[src/rtl/beam_thresh_loader.sv]
// Per-beam threshold shadow table with a serial two's-complement load sweep into the dual-beam array.
// Optional feature macro THRESH_READBACK_EN: active-table readback port (rd_addr_i / rd_data_o).
module beam_thresh_loader #(
    parameter int unsigned NBEAMS      = 48,
    parameter int unsigned THRESH_BITS = 18
) (
    input  logic                      clk_i,
    input  logic                      rstn_i,
    input  logic                      wr_en_i,
    input  logic [$clog2(NBEAMS)-1:0] wr_addr_i,
    input  logic [THRESH_BITS-1:0]    wr_data_i,
    input  logic                      commit_i,
`ifdef THRESH_READBACK_EN
    input  logic [$clog2(NBEAMS)-1:0] rd_addr_i,
    output logic [THRESH_BITS-1:0]    rd_data_o,
`endif
    output logic                      busy_o,
    output logic                      done_o,
    output logic [THRESH_BITS-1:0]    thresh_o,
    output logic [NBEAMS-1:0]         thresh_ce_o,
    output logic                      update_o
);
    localparam int unsigned AW = $clog2(NBEAMS);
    localparam int unsigned TW = THRESH_BITS;
    localparam logic [AW:0]   NB_LIM   = (AW+1)'(NBEAMS);
    localparam logic [AW-1:0] IDX_LAST = AW'(NBEAMS - 1);

    typedef enum logic [1:0] {S_IDLE, S_LOAD, S_UPDATE} state_t;

    state_t            r_state;
    logic [AW-1:0]     r_idx;
    logic              r_pending;
    logic              r_busy;
    logic              r_done;
    logic [TW-1:0]     r_thresh;
    logic [NBEAMS-1:0] r_ce;
    logic              r_update;
    logic [TW-1:0]     r_shadow [NBEAMS];

    logic              w_wr_ok;
    logic [AW-1:0]     w_nidx;
    logic [AW-1:0]     w_ld_idx;
    logic [TW-1:0]     w_ld_val;
    logic              w_ld_fire;

    function automatic logic [TW-1:0] f_neg(input logic [TW-1:0] v);
        return ~v + TW'(1);
    endfunction

    assign w_wr_ok   = ({1'b0, wr_addr_i} < NB_LIM);
    assign w_nidx    = r_idx + AW'(1);
    assign w_ld_idx  = (r_state == S_IDLE) ? '0 : w_nidx;
    assign w_ld_val  = r_shadow[w_ld_idx];
    // A beam's value is captured at the edge that raises its enable, so a same-edge write is not seen.
    assign w_ld_fire = ((r_state == S_IDLE) && (commit_i || r_pending)) ||
                       ((r_state == S_LOAD) && (r_idx != IDX_LAST));

    always_ff @(posedge clk_i or negedge rstn_i) begin
        if (!rstn_i) begin
            for (int b = 0; b < NBEAMS; b++) r_shadow[b] <= '1;
        end else if (wr_en_i && w_wr_ok) begin
            r_shadow[wr_addr_i] <= wr_data_i;
        end
    end

    always_ff @(posedge clk_i or negedge rstn_i) begin
        if (!rstn_i) begin
            r_state   <= S_IDLE;
            r_idx     <= '0;
            r_pending <= 1'b0;
            r_busy    <= 1'b0;
            r_done    <= 1'b0;
            r_thresh  <= '0;
            r_ce      <= '0;
            r_update  <= 1'b0;
        end else begin
            r_done   <= 1'b0;
            r_update <= 1'b0;
            r_ce     <= '0;
            if (w_ld_fire) begin
                r_thresh <= f_neg(w_ld_val);
                r_ce     <= NBEAMS'(1) << w_ld_idx;
            end
            case (r_state)
                S_IDLE: begin
                    if (w_ld_fire) begin
                        r_state   <= S_LOAD;
                        r_idx     <= '0;
                        r_busy    <= 1'b1;
                        r_pending <= 1'b0;
                    end
                end
                S_LOAD: begin
                    if (commit_i) r_pending <= 1'b1;
                    if (r_idx == IDX_LAST) begin
                        r_update <= 1'b1;
                        r_state  <= S_UPDATE;
                    end else begin
                        r_idx <= w_nidx;
                    end
                end
                S_UPDATE: begin
                    if (commit_i) r_pending <= 1'b1;
                    r_busy  <= 1'b0;
                    r_done  <= 1'b1;
                    r_state <= S_IDLE;
                end
                default: r_state <= S_IDLE;
            endcase
        end
    end

`ifdef THRESH_READBACK_EN
    logic [TW-1:0] r_loaded [NBEAMS];
    logic [TW-1:0] r_active [NBEAMS];
    logic [TW-1:0] r_rd_data;
    logic          w_rd_ok;

    assign w_rd_ok = ({1'b0, rd_addr_i} < NB_LIM);

    // Values captured during the sweep become visible only once the broadcast update is issued.
    always_ff @(posedge clk_i or negedge rstn_i) begin
        if (!rstn_i) begin
            for (int b = 0; b < NBEAMS; b++) begin
                r_loaded[b] <= '1;
                r_active[b] <= '1;
            end
            r_rd_data <= '0;
        end else begin
            if (w_ld_fire) r_loaded[w_ld_idx] <= w_ld_val;
            if (r_state == S_UPDATE) begin
                for (int b = 0; b < NBEAMS; b++) r_active[b] <= r_loaded[b];
            end
            r_rd_data <= w_rd_ok ? r_active[rd_addr_i] : '0;
        end
    end

    assign rd_data_o = r_rd_data;
`endif

    assign busy_o      = r_busy;
    assign done_o      = r_done;
    assign thresh_o    = r_thresh;
    assign thresh_ce_o = r_ce;
    assign update_o    = r_update;

endmodule
[config.mk]
export PLATFORM = ihp-sg13g2
export DESIGN_NAME = beam_thresh_loader
export DESIGN_NICKNAME = d
export VERILOG_FILES = /design/src/rtl/beam_thresh_loader.sv
export SDC_FILE = /design/constraint.sdc
export NUM_CORES = 1
export LEC_CHECK = 0
export BUFFER_PORTS_ARGS = -buffer_cell sg13g2_buf_2
export CELL_PAD_IN_SITES_DETAIL_PLACEMENT = 0
export CELL_PAD_IN_SITES_GLOBAL_PLACEMENT = 1
export CORE_UTILIZATION = 32
export DETAILED_ROUTE_END_ITERATION = 10
export GPL_ROUTABILITY_DRIVEN = 1
export PLACE_DENSITY_LB_ADDON = 0.1
export SYNTH_ARGS = -nofsm -noshare
export SYNTH_HDL_FRONTEND = slang
export SYNTH_SLANG_ARGS = --single-unit
export TNS_END_PERCENT = 10
[constraint.sdc]
create_clock -name clk_i -period 6.42 [get_ports clk_i]
set_input_delay 0.963 -clock clk_i [delete_from_list [all_inputs] [get_ports clk_i]]
set_output_delay 0.963 -clock clk_i [all_outputs]
set_load 0.05 [all_outputs]
==> impl_metrics.ini <==
[outcome]
status = finished with violations
violations = fanout limit

[worst_setup_path]
critical_path.endpoint_type = register
critPathKind = reg -> reg
critical-path-slowest-cell = nand2_1
crit_fanout = 8
crit_top_cell = buf_1
path_buf_inv = 7
worstPathCellList = buf_1 -> buf_1 -> nand2_1 -> nand2_1 -> buf_1 -> buf_1 -> buf_1 -> buf_1 -> a22oi_1 -> a22oi_1 -> a21oi_1 -> a221oi_1 -> nand2b_1 -> nor4_2 -> buf_1 -> and3_1 -> xnor2_1 -> a21oi_1
r2r-start = r_idx[0]
critPathLaunch = r_idx[0]
cp-start-kind = register
crit_family = buffers and inverters
slowest_delay_ns = 0.53
cp.arrival_ns = 4.74
required_ns = 6.72
reg2reg_depth = 18
cp_num_cells = 18

[grt]
track_usage_pct = 11.0
overflow = 0
grt_pass1_wl_um = 352000
grt_pass1_vias = 39200
antenna_found_initial = 5
grt_max_degree = 17

[sta]
tightestPinTransition_ns = 0.911
fin_hold_ws_ns = 0.277
setup-violations-final = 0
hold_viol_final = 0
setup_tns_ns = 0
relSlewSlack_pct = 63.7
max_freq_mhz = 226
layout_min_cycle_time_ns = 4.43
finalCritPeriodShare_pct = 69.0
fin_skew_ns = 0.0102
rsz0062_at_grt = no
setup_slack_ns = 1.99
drv_slew = 0
drv_fanout = 1

[clock_tree]
cts_inserted_buffers = 167
cts_tree = done
ctsHoldBuffers = 0
clkTransAtPathRegs_ns = 0.03
postCtsSetupBuffers = 0
clockRootBuffer = buf_16
cts_max_path_buffers = 4
clk_latency_ns = 0.43
post_cts_resized = 0
h-tree-depth = 5
cts_sinks = 942

[placement]
placed_area_sq_um = 83700
numPortBuffers = 96
dp_worst_setup_slack_ns = 2.16
hpwl_um = 199000
dp.cells = 5311
gp_congestion = 0.482

[finish]
fin_util_pct = 36.0
multi_input_area_sq_um = 30100
final_cell_mix = o21ai_1, nand2_1, dfrbpq_1
fin_cells = 5489
fill_cells = 16400
syn_to_final_growth_pct = 11.5
drive_gt1_share_pct = 5.37
antennaDiodeCount = 0
final_common_cell = o21ai_1
finalInstanceArea_sq_um = 91700
nNetsFinal = 5508
ff_latch_area_sq_um = 46100

[pwr]
swShare_pct = 31.7
pwr-share-clk_pct = 27.7
power_frac_seq_pct = 42.8
intPower_mw = 14.9
p_total_mw = 21.8
p_sw_mw = 6.91
combPwrFrac_pct = 29.5
ir_worst_vdd_v = 0.0121
power.leakage_nw = 10700
power_density_nw_per_um2 = 238

[detailed_routing]
dr.pass1.iters = 5
drt_wl_total_um = 254000
wl_per_cell_um = 46.3
wl_metal3_um = 125000
metal2_length_um = 122000
vias = 38500
antenna_left = 0
drt_iter0_drc = 2442
via_per_inst = 7.01
routed.top_layer = Metal5
wl_metal4_um = 7130
drc = 0

[synthesis]
synth-warning-count = 1
synthesis.nets = 5004
synth-seq-cells = 942
syn-instance-count = 4976
yosysSeqAreaShare_pct = 56.1
netlist_area_sq_um = 82200
ys_types = 38
syn_avg_cell_area_sq_um = 16.5

[die]
core_area_sq_um = 255000
die_area_sq_um = 294000
dieWidth_um = 542
fp.dieH_um = 542
initial_core_util_pct = 32.3
taps = 0
io_pins = 97
fp-row-count = 133

[hold_path]
hp-class = reg -> reg
hold_depth = 2
min_from = r_shadow[86]

[flow_run]
maxCapViolCount = 0
## flip-flops by register name, indices dropped and copies added, names as in the netlist, 2 cells and up
name,cells
thresh_ce_o,48
r_state,2
thresh_o,18
r_shadow,864
r_idx,6
## layout make-up
cell class,instances,area share [%]
clock inverter,1,0.00791
inverter,163,0.967
multi-input combinational,3326,32.8
sequential,942,50.3
clock buffer,177,8.75
timing repair buffer,880,7.16
## synthesized netlist by cell type (all sizes together)
library cell	number	share of area (%)
a21o	32	0.49
a21oi	167	1.9
a221oi	113	2.0
a22oi	100	1.3
and2	23	0.25
and3	8	0.12
and4	6	0.11
buf	545	6.2
dfrbpq	942	56
inv	163	1.1
mux2	55	1.2
mux4	4	0.19
nand2	968	8.5
nand2b	210	2.3
nand3	75	0.83
nand3b	8	0.12
nand4	26	0.34
nor2	196	1.7
nor2b	39	0.43
nor3	75	0.86
nor4	33	0.46
o21ai	1138	13
or2	8	0.088
or3	12	0.19
or4	7	0.12
xnor2	20	0.35
xor2	3	0.053
## power by group through the flow
| stage | sequential, mW | clock (mW) | combinational (mW) |
|---|---|---|---|
| after detailed placement | 9.39 | 0 | 6.41 |
| after CTS | 9.33 | 6.06 | 6.43 |
| after floorplan | 9.41 | 0 | 3.79 |
| final | 9.33 | 6.04 | 6.43 |
| after global placement | 9.39 | 0 | 6.42 |
| after global routing | 9.38 | 6.30 | 7.02 |
## kinds of logic (layout without fill, tap and decap cells)
family          after synthesis  count (layout)  synth area share (%)
flops                       942             942                  56.1
compound gates             1550            1550                  18.2
xor+xnor                     23              23                 0.406
mux                          59              59                  1.40
buf+inv                     708            1221                  7.30
simple gates               1694            1694                  16.5
## worst reg2reg max path, delay by kind of cell (launching register included)
family | cells | stage delay, ns
and+or+nand+nor | 5 | 1.40
AOI/OAI and AO/OA | 5 | 0.84
xor gates and xnor gates | 1 | 0.10
DFF | 1 | 0.19
buffers and inverters | 7 | 1.78
## layer usage
layer | track usage, % | up-vias
Metal1 | - | 18600
Metal2 | 24.5 | 19000
Metal3 | 19.5 | 777
Metal4 | 0.132 | 33
Metal5 | 0.0390 | -
## worst paths after layout
check | end | slack [ns]
max in group asynchronous | r_shadow[690] | 3.91
worst min-delay path | r_shadow[86] | 0.28
worst max register to register | thresh_o[10] | 1.99
worst max-delay path | thresh_o[10] | 1.99
worst min register to register | r_shadow[86] | 0.28
min in group asynchronous | r_shadow[285] | 0.97
(Power assumes the default switching activity.)
